## src/rtl/decoder_pkg.sv

```systemverilog
// Shared types and constants for the decoder bitstream fetch path.
package decoder_pkg;

  typedef enum logic [1:0] {
    BS_IDLE  = 2'd0,
    BS_FETCH = 2'd1,
    BS_DRAIN = 2'd2,
    BS_FLUSH = 2'd3
  } bs_fetch_state_e;

  localparam int unsigned BS_WORD_BYTES = 8;
  // Low address bits that are cleared when base/end are captured.
  localparam int unsigned BS_ADDR_ALIGN_MASK = BS_WORD_BYTES - 1;

endpackage

```

## src/rtl/decoder_bs_fifo.sv

```systemverilog
// Synchronous FIFO with clear; head word is visible combinationally while not empty.
module decoder_bs_fifo
  import decoder_pkg::*;
#(
  parameter int WIDTH = 64,
  parameter int DEPTH = 4,
  localparam int CW = $clog2(DEPTH) + 1
) (
  input  logic             clk_i,
  input  logic             rst_i,
  input  logic             clear_i,
  input  logic             push_i,
  input  logic [WIDTH-1:0] push_data_i,
  input  logic             pop_i,
  output logic [WIDTH-1:0] head_o,
  output logic             full_o,
  output logic             empty_o,
  output logic [CW-1:0]    count_o
);
  localparam int PW = $clog2(DEPTH);

  logic [WIDTH-1:0] mem_q [DEPTH];
  logic [PW-1:0]    wr_ptr_q, wr_ptr_d, rd_ptr_q, rd_ptr_d;
  logic [CW-1:0]    count_q, count_d;
  logic             do_push, do_pop;

  always_comb begin
    do_push  = push_i && (count_q != CW'(DEPTH)) && !clear_i;
    do_pop   = pop_i && (count_q != '0) && !clear_i;
    wr_ptr_d = wr_ptr_q;
    rd_ptr_d = rd_ptr_q;
    count_d  = count_q;
    if (clear_i) begin
      wr_ptr_d = '0;
      rd_ptr_d = '0;
      count_d  = '0;
    end else begin
      if (do_push) wr_ptr_d = wr_ptr_q + PW'(1);
      if (do_pop)  rd_ptr_d = rd_ptr_q + PW'(1);
      case ({do_push, do_pop})
        2'b10:   count_d = count_q + CW'(1);
        2'b01:   count_d = count_q - CW'(1);
        default: count_d = count_q;
      endcase
    end
  end

  always_ff @(posedge clk_i) begin
    if (rst_i) begin
      wr_ptr_q <= '0;
      rd_ptr_q <= '0;
      count_q  <= '0;
    end else begin
      wr_ptr_q <= wr_ptr_d;
      rd_ptr_q <= rd_ptr_d;
      count_q  <= count_d;
    end
  end

  always_ff @(posedge clk_i) begin
    if (do_push) mem_q[wr_ptr_q] <= push_data_i;
  end

  assign head_o  = mem_q[rd_ptr_q];
  assign full_o  = (count_q == CW'(DEPTH));
  assign empty_o = (count_q == '0);
  assign count_o = count_q;

endmodule

```

## src/rtl/decoder_bs_fetch.sv

```systemverilog
// Bitstream fetch: reads [base, end) from data memory in 64-bit words and streams them to the parser.
// Define DECODER_BS_FETCH_BYTESWAP_EN to byte-reverse each word into big-endian H.264 order.
`ifndef CORE_DATAWIDTH
`define CORE_DATAWIDTH 32
`endif
`ifndef CORE_ADDRWIDTH
`define CORE_ADDRWIDTH 32
`endif

module decoder_bs_fetch
  import decoder_pkg::*;
#(
  parameter int DMEM_DATA_WIDTH = 64,
  parameter int ACC_DATA_WIDTH  = `CORE_DATAWIDTH,
  parameter int ACC_ADDR_WIDTH  = `CORE_ADDRWIDTH,
  parameter int FIFO_DEPTH      = 4
) (
  input  logic                       clk_i,
  input  logic                       rst_i,
  input  logic                       start_i,
  input  logic                       flush_i,
  input  logic [ACC_DATA_WIDTH-1:0]  rf_buffer_req_base_i,
  input  logic [ACC_DATA_WIDTH-1:0]  rf_buffer_req_end_i,
  output logic                       mem_req_o,
  output logic [ACC_ADDR_WIDTH-1:0]  mem_addr_o,
  input  logic                       mem_gnt_i,
  input  logic                       mem_rvalid_i,
  input  logic [DMEM_DATA_WIDTH-1:0] mem_rdata_i,
  output logic                       bs_valid_o,
  output logic [DMEM_DATA_WIDTH-1:0] bs_data_o,
  input  logic                       bs_ready_i,
  output logic                       busy_o,
  output logic                       done_o
);
  localparam int AW = ACC_ADDR_WIDTH;
  localparam int CW = $clog2(FIFO_DEPTH) + 1;

  bs_fetch_state_e state_q, state_d;
  logic [AW-1:0] next_addr_q, next_addr_d, end_addr_q, end_addr_d;
  logic [CW-1:0] outstanding_q, outstanding_d;
  logic          done_q, done_d;

  logic [AW-1:0] base_aligned, end_aligned;
  logic [AW:0]   addr_plus;
  logic          range_empty, last_grant, room;
  logic          grant_take, rvalid_take, flush_take, active;
  logic          fifo_push, fifo_pop, fifo_full, fifo_empty;
  logic [CW-1:0] fifo_count;
  logic [DMEM_DATA_WIDTH-1:0] push_word;

  assign base_aligned = rf_buffer_req_base_i[AW-1:0] & ~AW'(BS_ADDR_ALIGN_MASK);
  assign end_aligned  = rf_buffer_req_end_i[AW-1:0] & ~AW'(BS_ADDR_ALIGN_MASK);
  assign range_empty  = (end_aligned <= base_aligned);
  assign addr_plus    = {1'b0, next_addr_q} + (AW+1)'(BS_WORD_BYTES);
  assign last_grant   = (addr_plus >= {1'b0, end_addr_q});
  // Counting in-flight reads against free FIFO slots means returned data always has a home.
  assign room         = ({1'b0, fifo_count} + {1'b0, outstanding_q}) < (CW+1)'(FIFO_DEPTH);

  always_ff @(posedge clk_i) begin
    if (rst_i) state_q <= BS_IDLE;
    else       state_q <= state_d;
  end

  always_comb begin
    state_d = state_q;
    case (state_q)
      BS_IDLE:  if (start_i && !flush_i && !range_empty) state_d = BS_FETCH;
      BS_FETCH: begin
        if (flush_i)                      state_d = BS_FLUSH;
        else if (grant_take && last_grant) state_d = BS_DRAIN;
      end
      BS_DRAIN: begin
        if (flush_i)                                    state_d = BS_FLUSH;
        else if ((outstanding_q == '0) && fifo_empty) state_d = BS_IDLE;
      end
      BS_FLUSH: if (outstanding_q == '0) state_d = BS_IDLE;
      default:  state_d = BS_IDLE;
    endcase
  end

  always_comb begin
    active        = (state_q == BS_FETCH) || (state_q == BS_DRAIN);
    mem_req_o     = (state_q == BS_FETCH) && room;
    mem_addr_o    = next_addr_q;
    busy_o        = (state_q != BS_IDLE);
    done_o        = done_q;
    grant_take    = mem_req_o && mem_gnt_i;
    rvalid_take   = mem_rvalid_i && (outstanding_q != '0);
    flush_take    = flush_i && active;
    fifo_push     = rvalid_take && active && !flush_take && !fifo_full;
    fifo_pop      = bs_valid_o && bs_ready_i;
    next_addr_d   = next_addr_q;
    end_addr_d    = end_addr_q;
    outstanding_d = outstanding_q;
    done_d        = 1'b0;

    if ((state_q == BS_IDLE) && start_i && !flush_i) begin
      next_addr_d = base_aligned;
      end_addr_d  = end_aligned;
      done_d      = range_empty;
    end
    if (grant_take) next_addr_d = addr_plus[AW-1:0];
    case ({grant_take, rvalid_take})
      2'b10:   outstanding_d = outstanding_q + CW'(1);
      2'b01:   outstanding_d = outstanding_q - CW'(1);
      default: outstanding_d = outstanding_q;
    endcase
    if ((state_q == BS_DRAIN) && !flush_i && (outstanding_q == '0) && fifo_empty)
      done_d = 1'b1;
  end

  always_ff @(posedge clk_i) begin
    if (rst_i) begin
      next_addr_q   <= '0;
      end_addr_q    <= '0;
      outstanding_q <= '0;
      done_q        <= 1'b0;
    end else begin
      next_addr_q   <= next_addr_d;
      end_addr_q    <= end_addr_d;
      outstanding_q <= outstanding_d;
      done_q        <= done_d;
    end
  end

`ifdef DECODER_BS_FETCH_BYTESWAP_EN
  for (genvar gi = 0; gi < DMEM_DATA_WIDTH / 8; gi++) begin : g_swap
    assign push_word[8*gi +: 8] = mem_rdata_i[DMEM_DATA_WIDTH-8-8*gi +: 8];
  end
`else
  assign push_word = mem_rdata_i;
`endif

  decoder_bs_fifo #(
    .WIDTH (DMEM_DATA_WIDTH),
    .DEPTH (FIFO_DEPTH)
  ) u_fifo (
    .clk_i       (clk_i),
    .rst_i       (rst_i),
    .clear_i     (flush_take),
    .push_i      (fifo_push),
    .push_data_i (push_word),
    .pop_i       (fifo_pop),
    .head_o      (bs_data_o),
    .full_o      (fifo_full),
    .empty_o     (fifo_empty),
    .count_o     (fifo_count)
  );

  assign bs_valid_o = !fifo_empty;

endmodule

```

## config.mk

```make
export PLATFORM = ihp-sg13g2
export DESIGN_NAME = decoder_bs_fetch
export DESIGN_NICKNAME = d
export VERILOG_FILES = /design/src/rtl/decoder_pkg.sv /design/src/rtl/decoder_bs_fifo.sv /design/src/rtl/decoder_bs_fetch.sv
export SDC_FILE = /design/constraint.sdc
export NUM_CORES = 1
export LEC_CHECK = 0
export ABC_AREA = 1
export BUFFER_PORTS_ARGS = -buffer_cell sg13g2_buf_2
export CORE_ASPECT_RATIO = 0.9
export CORE_MARGIN = 30
export CORE_UTILIZATION = 55
export CTS_BUF_LIST = sg13g2_buf_4 sg13g2_buf_8 sg13g2_buf_16
export DETAILED_ROUTE_END_ITERATION = 6
export GPL_TIMING_DRIVEN = 0
export HOLD_SLACK_MARGIN = 0.06
export PLACE_DENSITY = 0.88
export SYNTH_ARGS = -nofsm -noshare
export SYNTH_HDL_FRONTEND = slang
export SYNTH_SLANG_ARGS = --single-unit
```

## constraint.sdc

```tcl
create_clock -name clk_i -period 4.26 [get_ports clk_i]
set_input_delay 0 -clock clk_i [delete_from_list [all_inputs] [get_ports clk_i]]
set_output_delay 0 -clock clk_i [all_outputs]
set_load 0.1 [all_outputs]
```

==> results of run 1 <==
-- final timing paths --
kind | to | slack (ns) | cells after the start
min reg2reg | u_fifo.mem_q[1][10]$_DFFE_PP_ | 0.29 | 2
min | mem_addr_o[9]$_SDFFE_PP0P_ | 0.11 | 5
max | state_q[0]$_SDFFE_PP0P_ | 1.11 | 24
max reg2reg | state_q[0]$_SDFFE_PP0P_ | 1.11 | 24
-- layout by cell type, fill, tap and decap left out, types with 100 or more instances in the layout --
cell / n
dfrbpq_1: 329
inv_1: 177
buf_2: 224
tiehi: 329
a21oi_1: 213
dlygate4sd3_1: 126
a22oi_1: 100
o21ai_1: 319
nand2_1: 502
buf_1: 244
-- repair_timing --
action | CTS | global route
resized for setup | 0 | 0
hold endpoints to repair | 326 | 0
hold buffers | 126 | 0
-- power by group through the flow --
| stage | clock network [W] | registers, W | logic (W) |
|---|---|---|---|
| final | 0.00279 | 0.00498 | 0.00351 |
| after global routing | 0.00289 | 0.00501 | 0.00371 |
| after CTS | 0.00276 | 0.00497 | 0.00344 |
| after detailed placement | 0 | 0.00500 | 0.00333 |
| after global placement | 0 | 0.00498 | 0.00319 |
| after floorplan | 0 | 0.00514 | 0.00224 |
-- flip-flops by register name, summed over array words and instances (netlist names), named ones only --
signal and count:
u_fifo.count_o 3, mem_addr_o 29, end_addr_q 29, u_fifo.wr_ptr_q 2, done_o 1, u_fifo.rd_ptr_q 2
outstanding_q 3, state_q 2, u_fifo.mem_q 256
-- metal layers --
metal / global-route usage / share of wire / vias up
Metal4: 0.0370 / 0.14 / 73
Metal3: 0.189 / 0.40 / 1506
Metal1: - / - / 8247
Metal5: 0 / 0.0033 / -
Metal2: 0.333 / 0.46 / 8383
-- area by class of cell --
| cell class | count | area (um^2) | area share |
|---|---|---|---|
| flip-flops and latches | 329 | 16100 | 0.408 |
| multi-input cells | 1348 | 11600 | 0.294 |
| repair buffers | 469 | 4950 | 0.125 |
| clock buffers | 58 | 2430 | 0.0616 |
| tie cells | 332 | 2410 | 0.0610 |
| plain buffers | 129 | 992 | 0.0251 |
| inverters | 178 | 976 | 0.0247 |
| clock inverters | 1 | 5.44 | 0.000138 |
-- tightest hold or removal path: stages --
cell     delay, ns
buf_2         0.06
nand2_1       0.15
o21ai_1       0.08
a22oi_1       0.08
nor2_1        0.04
-- through the flow --
stage	hold slack, ns	setup WS, ns	power, W	cells	instance area (um^2)
3_3_place_gp	0.193	1.43	0.00817	2540	34100
4_1_cts	0.0851	1.23	0.0112	2844	39500
3_5_place_dp	0.201	1.29	0.00833	2659	35000
6_report	0.113	1.11	0.0113	2844	39500
2_1_floorplan	0.113	1.36	0.00737	2316	32100
5_1_grt	0.0882	0.862	0.0116	2844	39500
-- cell families (layout without fill, tap and decap cells) --
logic type / count (synthesis) / in the layout / synth area share
AND/OR/NAND/NOR: 684 / 684 / 0.177
AO/OA/AOI/OAI: 645 / 645 / 0.205
flip-flops: 329 / 329 / 0.542
buffers and inverters: 307 / 835 / 0.0662
XOR/XNOR: 18 / 18 / 0.00879
other: 2 / 332 / 0.000488
multiplexers: 1 / 1 / 0.000611
==> flow_metrics.py, run 1 <==
metrics = {
    "status": {
        "status": "completed",
    },
    "power_and_ir_drop": {
        "netSwitchingPower_w": 0.00386,
        "p_sw_frac": 0.342,
        "p_int_w": 0.00742,
        "leakage_nw": 1190,
        "p_per_area_nw_per_um2": 286,
        "pwr-share-seq": 0.442,
        "p_clk_frac": 0.247,
        "p_comb_frac": 0.311,
        "peakVddDrop_mv": 9.97,
    },
    "route": {
        "vias": 18200,
        "ant_nets": 0,
        "drtPass1Iterations": 5,
        "drc": 0,
        "dr_wl_metal3_mm": 35.7,
        "routed-wl-metal4_mm": 13.0,
        "routed_wl_mm": 90.3,
        "drtIter0Drc": 1852,
        "via_per_inst": 6.40,
        "metal2_length_mm": 41.3,
        "avgRoutedWirePerCell_um": 31.7,
    },
    "timing": {
        "tightestPinTransition_ns": 0.388,
        "fmax_mhz": 317,
        "hold_viol": 0,
        "skew_ns": 0.0111,
        "period_minus_slack_ns": 3.15,
        "finalMaxSlewViolations": 0,
        "drv_fanout": 0,
        "relSlewSlack": 0.845,
        "period_share": 0.740,
        "setup_viol": 0,
        "grt_setup_unrepaired": "false",
        "final.setup.tns_ns": 0,
    },
    "setup_path": {
        "timing.critical_path.buf_inv": 3,
        "crit_path_frequent_cell": "nand2_2",
        "startpoint": "mem_addr_o[3]$_SDFFE_PP0P_",
        "critPathMaxFanout": 7,
        "r2r_start": "mem_addr_o[3]$_SDFFE_PP0P_",
        "critPathRequiredTime_ns": 4.46,
        "endpoint_kind": "flip-flop",
        "cp-start-kind": "flip-flop",
        "crit_path_max_incr_delay_ns": 0.28,
        "critPathArrivalTime_ns": 3.35,
        "cp_top_family": "simple AND/OR/NAND/NOR gates",
        "crit_type": "flip-flop to flip-flop",
        "crit_slowest_cell": "nand3b_1",
        "crit_chain": "buf_8, nand4_1, nor2_2, nand3_1, buf_4, nor3_2, nand2_2, nor2b_2, nand3_1, nor2b_2, nand4_1, nand3b_1, inv_2, nand3_1, nand2_2, nand2_2, nand2_2, nor2b_1, nor2_2, nand2_2, nand2_2, nand2_2, nand3_1, nor2b_2",
    },
    "die": {
        "io_pins": 235,
        "dieArea_um2": 85600,
        "chipWidth_um": 305,
        "coreArea_um2": 53600,
        "start_util": 0.555,
        "die_h_um": 281,
        "well_tap_count": 0,
        "rows": 58,
    },
    "synthesis": {
        "synth_area_um2": 29700,
        "avgSynthCellArea_um2": 15.0,
        "synth_top_area_share": 0.542,
        "ys.flop_type": "dfrbpq_1",
        "yosys_warnings": 1,
        "synthTopCellsByCount": "502 x nand2_1, 329 x dfrbpq_1, 319 x o21ai_1, 213 x a21oi_1, 176 x inv_1",
        "synth_area_leader_cell": "dfrbpq_1",
        "synthMostInstantiatedCell": "nand2_1",
        "yosysSeqAreaShare": 0.542,
        "synth_cell_types": 33,
        "synth_area_leaders": "dfrbpq_1 54%, nand2_1 12%, o21ai_1 9.7%",
        "synthCells": 1986,
        "ys_ff_latch": 329,
    },
    "clocking": {
        "numCtsBuffers": 51,
        "clockBufferDepth": 3,
        "cts_tree": "done",
        "postCtsSetupBuffers": 0,
        "htreeDepth": 3,
        "clkSlewWorstSetupHoldPaths_ns": 0.03,
        "cts_sinks": 329,
        "insertion_delay_ns": 0.33,
        "root_buffer": "buf_8",
    },
    "cells_and_area": {
        "fin_util": 0.738,
        "drive_above_1_share": 0.108,
        "fillers": 2145,
        "antenna_cells": 0,
        "nets": 2973,
        "area_delta_synth_final_pct": 32.9,
    },
    "grt": {
        "grt_max_degree": 9,
        "grt_pass1_wl_mm": 133,
        "grt_pass1_vias": 17600,
        "antenna_found_initial": 0,
        "track_usage": 0.135,
        "grt-ovfl-total": 0,
    },
    "placed_design": {
        "gp_congestion": 0.556,
        "port_buffers": 224,
        "dp.final_hpwl_mm": 61.7,
    },
    "min_path": {
        "hold_class": "primary input to flip-flop",
        "hold_start": "mem_gnt_i",
    },
    "run": {
        "maxCapViolations": 0,
    },
}
Note: power is estimated with default switching activity, not from simulation.
==> run 2, diff against run 1 <==
Settings changed: ABC_AREA 1 to 0, CORE_UTILIZATION 55 to 53.
Clock period 4.26 ns to 2.6 ns, I/O delays scaled along.
==> run 2 against run 1 <==
Compared with the run above: fmax grew 29%; synthesized area grew 6.1%; non-clock buffer count up 6; power grew 21%; final area grew 4.0%; critical endpoint is now state_q[1]$_SDFFE_PP0P_; highest routed layer unchanged.
==> flow_metrics.py, run 2 <==
metrics = {
    "die": {
        "well_tap_count": 0,
        "chipWidth_um": 317,
        "io_pins": 235,
        "coreArea_um2": 59200,
        "start_util": 0.532,
        "dieArea_um2": 92400,
        "rows": 61,
        "die_h_um": 291,
    },
    "timing": {
        "relSlewSlack": 0.814,
        "fmax_mhz": 408,
        "period_minus_slack_ns": 2.45,
        "drv_fanout": 0,
        "skew_ns": 0.0116,
        "final.setup.tns_ns": 0,
        "hold_viol": 0,
        "period_share": 0.942,
        "finalMaxSlewViolations": 0,
        "tightestPinTransition_ns": 0.465,
        "setup_viol": 0,
    },
    "clocking": {
        "htreeDepth": 3,
        "numCtsBuffers": 51,
        "insertion_delay_ns": 0.33,
        "root_buffer": "buf_8",
        "clockBufferDepth": 3,
        "clkSlewWorstSetupHoldPaths_ns": 0.03,
        "cts_tree": "done",
        "cts_sinks": 329,
    },
    "route": {
        "ant_nets": 0,
        "drtIter0Drc": 960,
        "routed-wl-metal4_mm": 6.56,
        "vias": 15000,
        "drc": 0,
        "dr_wl_metal3_mm": 31.6,
        "avgRoutedWirePerCell_um": 34.2,
        "metal2_length_mm": 42.5,
        "via_per_inst": 6.35,
        "drtPass1Iterations": 7,
        "routed_wl_mm": 80.8,
    },
    "setup_path": {
        "critPathRequiredTime_ns": 2.81,
        "cp-start-kind": "flip-flop",
        "crit_type": "flip-flop to flip-flop",
        "critPathArrivalTime_ns": 2.66,
        "timing.critical_path.buf_inv": 7,
        "crit_slowest_cell": "or4_1",
        "crit_chain": "buf_8, buf_2, and4_1, buf_2, buf_4, buf_1, and4_1, buf_2, mux2_1, o21ai_1, a21o_1, a221oi_1, buf_2, nor3_2, or4_1, o21ai_1, a21o_1",
        "cp_top_family": "buffers and inverters",
        "crit_path_frequent_cell": "buf_2",
        "endpoint_kind": "flip-flop",
        "critPathMaxFanout": 8,
        "crit_path_max_incr_delay_ns": 0.23,
    },
    "power_and_ir_drop": {
        "p_int_w": 0.0108,
        "p_clk_frac": 0.335,
        "p_comb_frac": 0.138,
        "p_sw_frac": 0.206,
        "pwr-share-seq": 0.526,
        "leakage_nw": 1480,
        "p_per_area_nw_per_um2": 331,
        "netSwitchingPower_w": 0.00281,
        "peakVddDrop_mv": 10.4,
    },
    "run": {
        "maxCapViolations": 0,
    },
    "synthesis": {
        "synthMostInstantiatedCell": "dfrbpq_1",
        "ys_ff_latch": 329,
        "ys.flop_type": "dfrbpq_1",
        "synth_area_leaders": "dfrbpq_1 51%, mux2_1 15%, mux4_1 7.7%",
        "yosys_warnings": 1,
        "synth_compound_area_frac": 0.0752,
        "synth_area_um2": 31500,
        "muxShareOfSynthArea": 0.229,
        "synth_top_area_share": 0.511,
        "synthTopCellsByCount": "329 x dfrbpq_1, 264 x mux2_1, 121 x buf_1, 107 x nand2_1, 88 x a21oi_1",
        "avgSynthCellArea_um2": 20.5,
        "synth_comb_area_leader": "multiplexers",
        "yosysSeqAreaShare": 0.511,
        "synth_area_leader_cell": "dfrbpq_1",
        "synthCells": 1538,
        "synth_cell_types": 37,
        "synthSimpleGateAreaFrac": 0.115,
        "synth_xor_area_frac": 0.0115,
    },
    "min_path": {
        "hold_class": "primary input to flip-flop",
    },
    "placed_design": {
        "port_buffers": 216,
        "dp.final_hpwl_mm": 56.8,
        "gp_congestion": 0.551,
        "place_area_um2": 36500,
    },
    "cells_and_area": {
        "fin_area_um2": 41100,
        "regMostFlops": "u_fifo.mem_q",
        "antenna_cells": 0,
        "nets": 2493,
        "layout_common_cells": "329 x dfrbpq_1, 329 x tiehi, 264 x mux2_1",
        "largest_reg_flops": 256,
        "drive_above_1_share": 0.143,
        "area_delta_synth_final_pct": 30.4,
    },
    "grt": {
        "grt_pass1_vias": 15100,
        "grt_pass1_wl_mm": 118,
        "grt-ovfl-total": 0,
        "grt_max_degree": 9,
        "antenna_found_initial": 0,
        "track_usage": 0.111,
    },
    "status": {
        "status": "completed",
    },
}
[run 2: cell types whose count changed after synthesis, sizes merged, moves of 24 or more]
cell / previous run / this run
a21oi: 214 / 89
a221oi: 4 / 34
a22oi: 100 / 22
buf: 129 / 167
inv: 178 / 47
mux2: 1 / 264
mux4: 0 / 64
nand2: 513 / 108
nand2b: 26 / 50
nor2b: 13 / 37
o21ai: 319 / 80
[run 2: power groups by stage]
stage               registers (W)  clock network (W)  logic (W)
detailed placement        0.00722                  0    0.00171
floorplan                 0.00729                  0    0.00120
global route              0.00718            0.00475    0.00199
finish                    0.00717            0.00457    0.00189
CTS                       0.00717            0.00454    0.00185
global placement          0.00721                  0    0.00165
[run 2: layout make-up]
class	count	area, um^2
fillers	2397	18100
clock inverters	1	5.44
clock buffers	58	2430
flip-flops and latches	329	16100
plain buffers	167	1560
tie cells	332	2410
inverters	47	256
repair buffers	437	4740
multi-input cells	993	13600
[run 2: through the flow]
stage	hold slack, ns	worst slack, ns	cells	power, W	util
6_report	0.109	0.152	2364	0.0136	0.694
5_1_grt	0.0859	-0.00208	2364	0.0139	0.694
4_1_cts	0.0639	0.0406	2360	0.0136	0.693
3_5_place_dp	0.190	-0.0106	2172	0.00893	0.617
3_3_place_gp	0.184	0.405	2084	0.00887	0.606
2_1_floorplan	0.106	0.329	1868	0.00849	-
[run 2: kinds of logic after synthesis]
| group | after synthesis |
|---|---|
| compound gates | 233 |
| simple gates | 407 |
| mux | 328 |
| other cells | 2 |
| xor+xnor | 25 |
| buf+inv | 214 |
| flops | 329 |
[run 2: path summary, 6_finish.rpt]
path              cells past startpoint                           end                         start  slack, ns
setup reg to reg                     17       state_q[1]$_SDFFE_PP0P_    mem_addr_o[4]$_SDFFE_PP0P_       0.15
setup / recovery                     17       state_q[1]$_SDFFE_PP0P_    mem_addr_o[4]$_SDFFE_PP0P_       0.15
hold reg to reg                       1  u_fifo.mem_q[2][2]$_DFFE_PP_  u_fifo.mem_q[2][2]$_DFFE_PP_       0.32
hold / removal                        4    mem_addr_o[4]$_SDFFE_PP0P_                     mem_gnt_i       0.11
[run 2: what timing repair did]
item                                   4_1_cts  5_1_grt
gates resized for setup                      0        5
setup endpoints to repair                    2        4
endpoints found under the hold margin      326        0
pin swaps                                    0        3
hold buffers                               128        0
setup buffers                                1        4
cloned                                       0        0
[run 2: routing by layer]
layer | GRT usage | share of wire | vias up
Metal5 | 0 | 0.0010 | -
Metal4 | 0.0116 | 0.081 | 9
Metal3 | 0.156 | 0.39 | 759
Metal1 | - | - | 7124
Metal2 | 0.293 | 0.53 | 7113
[run 2: tightest hold or removal path: stages]
cell	delay (ns)
buf_2	0.09
a21oi_1	0.12
o21ai_1	0.11
a21oi_1	0.07
==> run 3, diff against run 2 <==
Settings changed: REMOVE_ABC_BUFFERS set to 1.
==> run 3 against run 2 <==
Compared with the run above: clock power about the same; power about the same; via count decreased by 0.23%; final area decreased by 2.6%; register-to-register slack got worse by 0.07 ns; largest power group unchanged.
==> flow_metrics.py, run 3 (same netlist as run 2, synthesis figures left out) <==
metrics = {
    "setup_path": {
        "critPathMaxFanout": 8,
        "critPathRequiredTime_ns": 2.80,
        "critPathArrivalTime_ns": 2.72,
        "crit_slowest_cell": "buf_1",
        "crit_chain": "buf_1, buf_1, nand4_1, buf_2, nor3_2, buf_1, nand3_1, buf_1, mux2_1, o21ai_1, o21ai_1, nor3_2, or4_1, o21ai_1, a21o_1",
        "endpoint_kind": "flip-flop",
        "cp-start-kind": "flip-flop",
        "crit_type": "flip-flop to flip-flop",
        "crit_path_max_incr_delay_ns": 0.23,
        "crit_path_frequent_cell": "buf_1",
    },
    "die": {
        "io_pins": 235,
        "chipWidth_um": 317,
        "well_tap_count": 0,
        "start_util": 0.532,
        "dieArea_um2": 92400,
        "coreArea_um2": 59200,
        "rows": 61,
        "die_h_um": 291,
    },
    "power_and_ir_drop": {
        "netSwitchingPower_w": 0.00284,
        "p_per_area_nw_per_um2": 340,
        "leakage_nw": 1540,
        "pwr-share-seq": 0.528,
        "p_comb_frac": 0.134,
        "p_sw_frac": 0.209,
        "p_int_w": 0.0108,
        "p_clk_frac": 0.338,
        "peakVddDrop_mv": 5.46,
    },
    "cells_and_area": {
        "layout_common_cells": "329 x dfrbpq_1, 329 x tiehi, 264 x mux2_1",
        "nets": 2390,
        "drive_above_1_share": 0.135,
        "regMostFlops": "u_fifo.mem_q",
        "area_delta_synth_final_pct": 27.0,
        "antenna_cells": 0,
        "fillers": 2400,
        "largest_reg_flops": 256,
        "fin_area_um2": 40000,
    },
    "timing": {
        "drv_fanout": 0,
        "setup_viol": 0,
        "tightestPinTransition_ns": 0.496,
        "finalMaxSlewViolations": 0,
        "skew_ns": 0.0254,
        "fmax_mhz": 397,
        "setup_slack_ns": 0.0815,
        "relSlewSlack": 0.802,
        "hold_viol": 0,
        "period_share": 0.969,
        "period_minus_slack_ns": 2.52,
    },
    "grt": {
        "grt_pass1_wl_mm": 116,
        "antenna_found_initial": 1,
        "grt_pass1_vias": 14600,
        "grt_max_degree": 9,
        "grt-ovfl-total": 0,
        "track_usage": 0.108,
    },
    "clocking": {
        "insertion_delay_ns": 0.34,
        "numCtsBuffers": 51,
        "htreeDepth": 3,
        "root_buffer": "buf_8",
        "cts_tree": "done",
        "clockBufferDepth": 3,
        "clkSlewWorstSetupHoldPaths_ns": 0.03,
        "cts_sinks": 329,
    },
    "min_path": {
        "hold_class": "primary input to flip-flop",
    },
    "placed_design": {
        "place_area_um2": 35400,
        "gp_congestion": 0.566,
        "dp.final_hpwl_mm": 53.9,
        "place_ws_ns": -0.194,
        "port_buffers": 225,
    },
    "status": {
        "status": "completed",
    },
    "route": {
        "dr_wl_metal3_mm": 31.4,
        "ant_nets": 0,
        "metal2_length_mm": 42.6,
        "drtPass1Iterations": 5,
        "routed-wl-metal4_mm": 5.82,
        "avgRoutedWirePerCell_um": 35.4,
        "via_per_inst": 6.62,
        "drtIter0Drc": 1352,
        "routed_wl_mm": 80.0,
        "vias": 15000,
        "drc": 0,
    },
    "run": {
        "maxCapViolations": 0,
    },
}
run 3: metal layers:
layer / GRT usage / part of all wire / vias up
Metal2: 0.292 / 0.53 / 7167
Metal5: 0 / 0.0013 / -
Metal4: 0.00759 / 0.073 / 18
Metal3: 0.151 / 0.39 / 878
Metal1: - / - / 6908
run 3: critical path, delay by kind of cell (launching register included):
family	cells	cell delay [ns]
AO/OA/AOI/OAI	4	0.43
multiplexers	1	0.14
buffers and inverters	5	0.85
flip-flops	1	0.17
AND/OR/NAND/NOR	5	0.79
run 3: area by class of cell:
cell class,count,area [um^2],area share
flip-flops and latches,329,16100,0.403
multi-input cells,993,13600,0.339
tie cells,332,2410,0.0602
clock buffers,58,2430,0.0608
clock inverters,1,5.44,0.000136
repair buffers,501,5220,0.130
inverters,47,256,0.00639
run 3: worst paths after layout:
| path | startpoint | endpoint | slack [ns] | cells past startpoint |
|---|---|---|---|---|
| setup / recovery | mem_addr_o[7]$_SDFFE_PP0P_ | state_q[1]$_SDFFE_PP0P_ | 0.08 | 15 |
| hold / removal | mem_gnt_i | mem_addr_o[24]$_SDFFE_PP0P_ | 0.15 | 4 |
| setup reg to reg | mem_addr_o[7]$_SDFFE_PP0P_ | state_q[1]$_SDFFE_PP0P_ | 0.08 | 15 |
| hold reg to reg | end_addr_q[30]$_SDFFE_PP0P_ | end_addr_q[30]$_SDFFE_PP0P_ | 0.31 | 2 |
run 3: through the flow:
stage	TNS (ns)	hold slack, ns	power (W)	utilization	instances
after CTS	0	0.104	0.0135	0.675	2254
after detailed placement	-0.350	0.190	0.00887	0.598	2064
after global routing	-0.0154	0.127	0.0139	0.676	2261
after floorplan	-85.13	0.0527	0.00849	-	1701
after global placement	-512.89	0.185	0.00890	0.581	1926
final	0	0.152	0.0136	0.676	2261
run 3: repair_timing:
| item | in CTS | in global routing |
|---|---|---|
| setup buffers | 4 | 7 |
| endpoints found under the hold margin | 327 | 0 |
| setup endpoints to repair | 2 | 13 |
| pin swaps | 4 | 3 |
| gates resized for setup | 1 | 5 |
| hold buffers | 127 | 0 |
run 3: power by group through the flow:
stage                     registers [W]  clock network, W  logic, W
after floorplan                 0.00735                 0   0.00114
after global placement          0.00730                 0   0.00160
after detailed placement        0.00724                 0   0.00163
after CTS                       0.00719           0.00455   0.00178
after global routing            0.00720           0.00477   0.00190
final                           0.00719           0.00460   0.00182
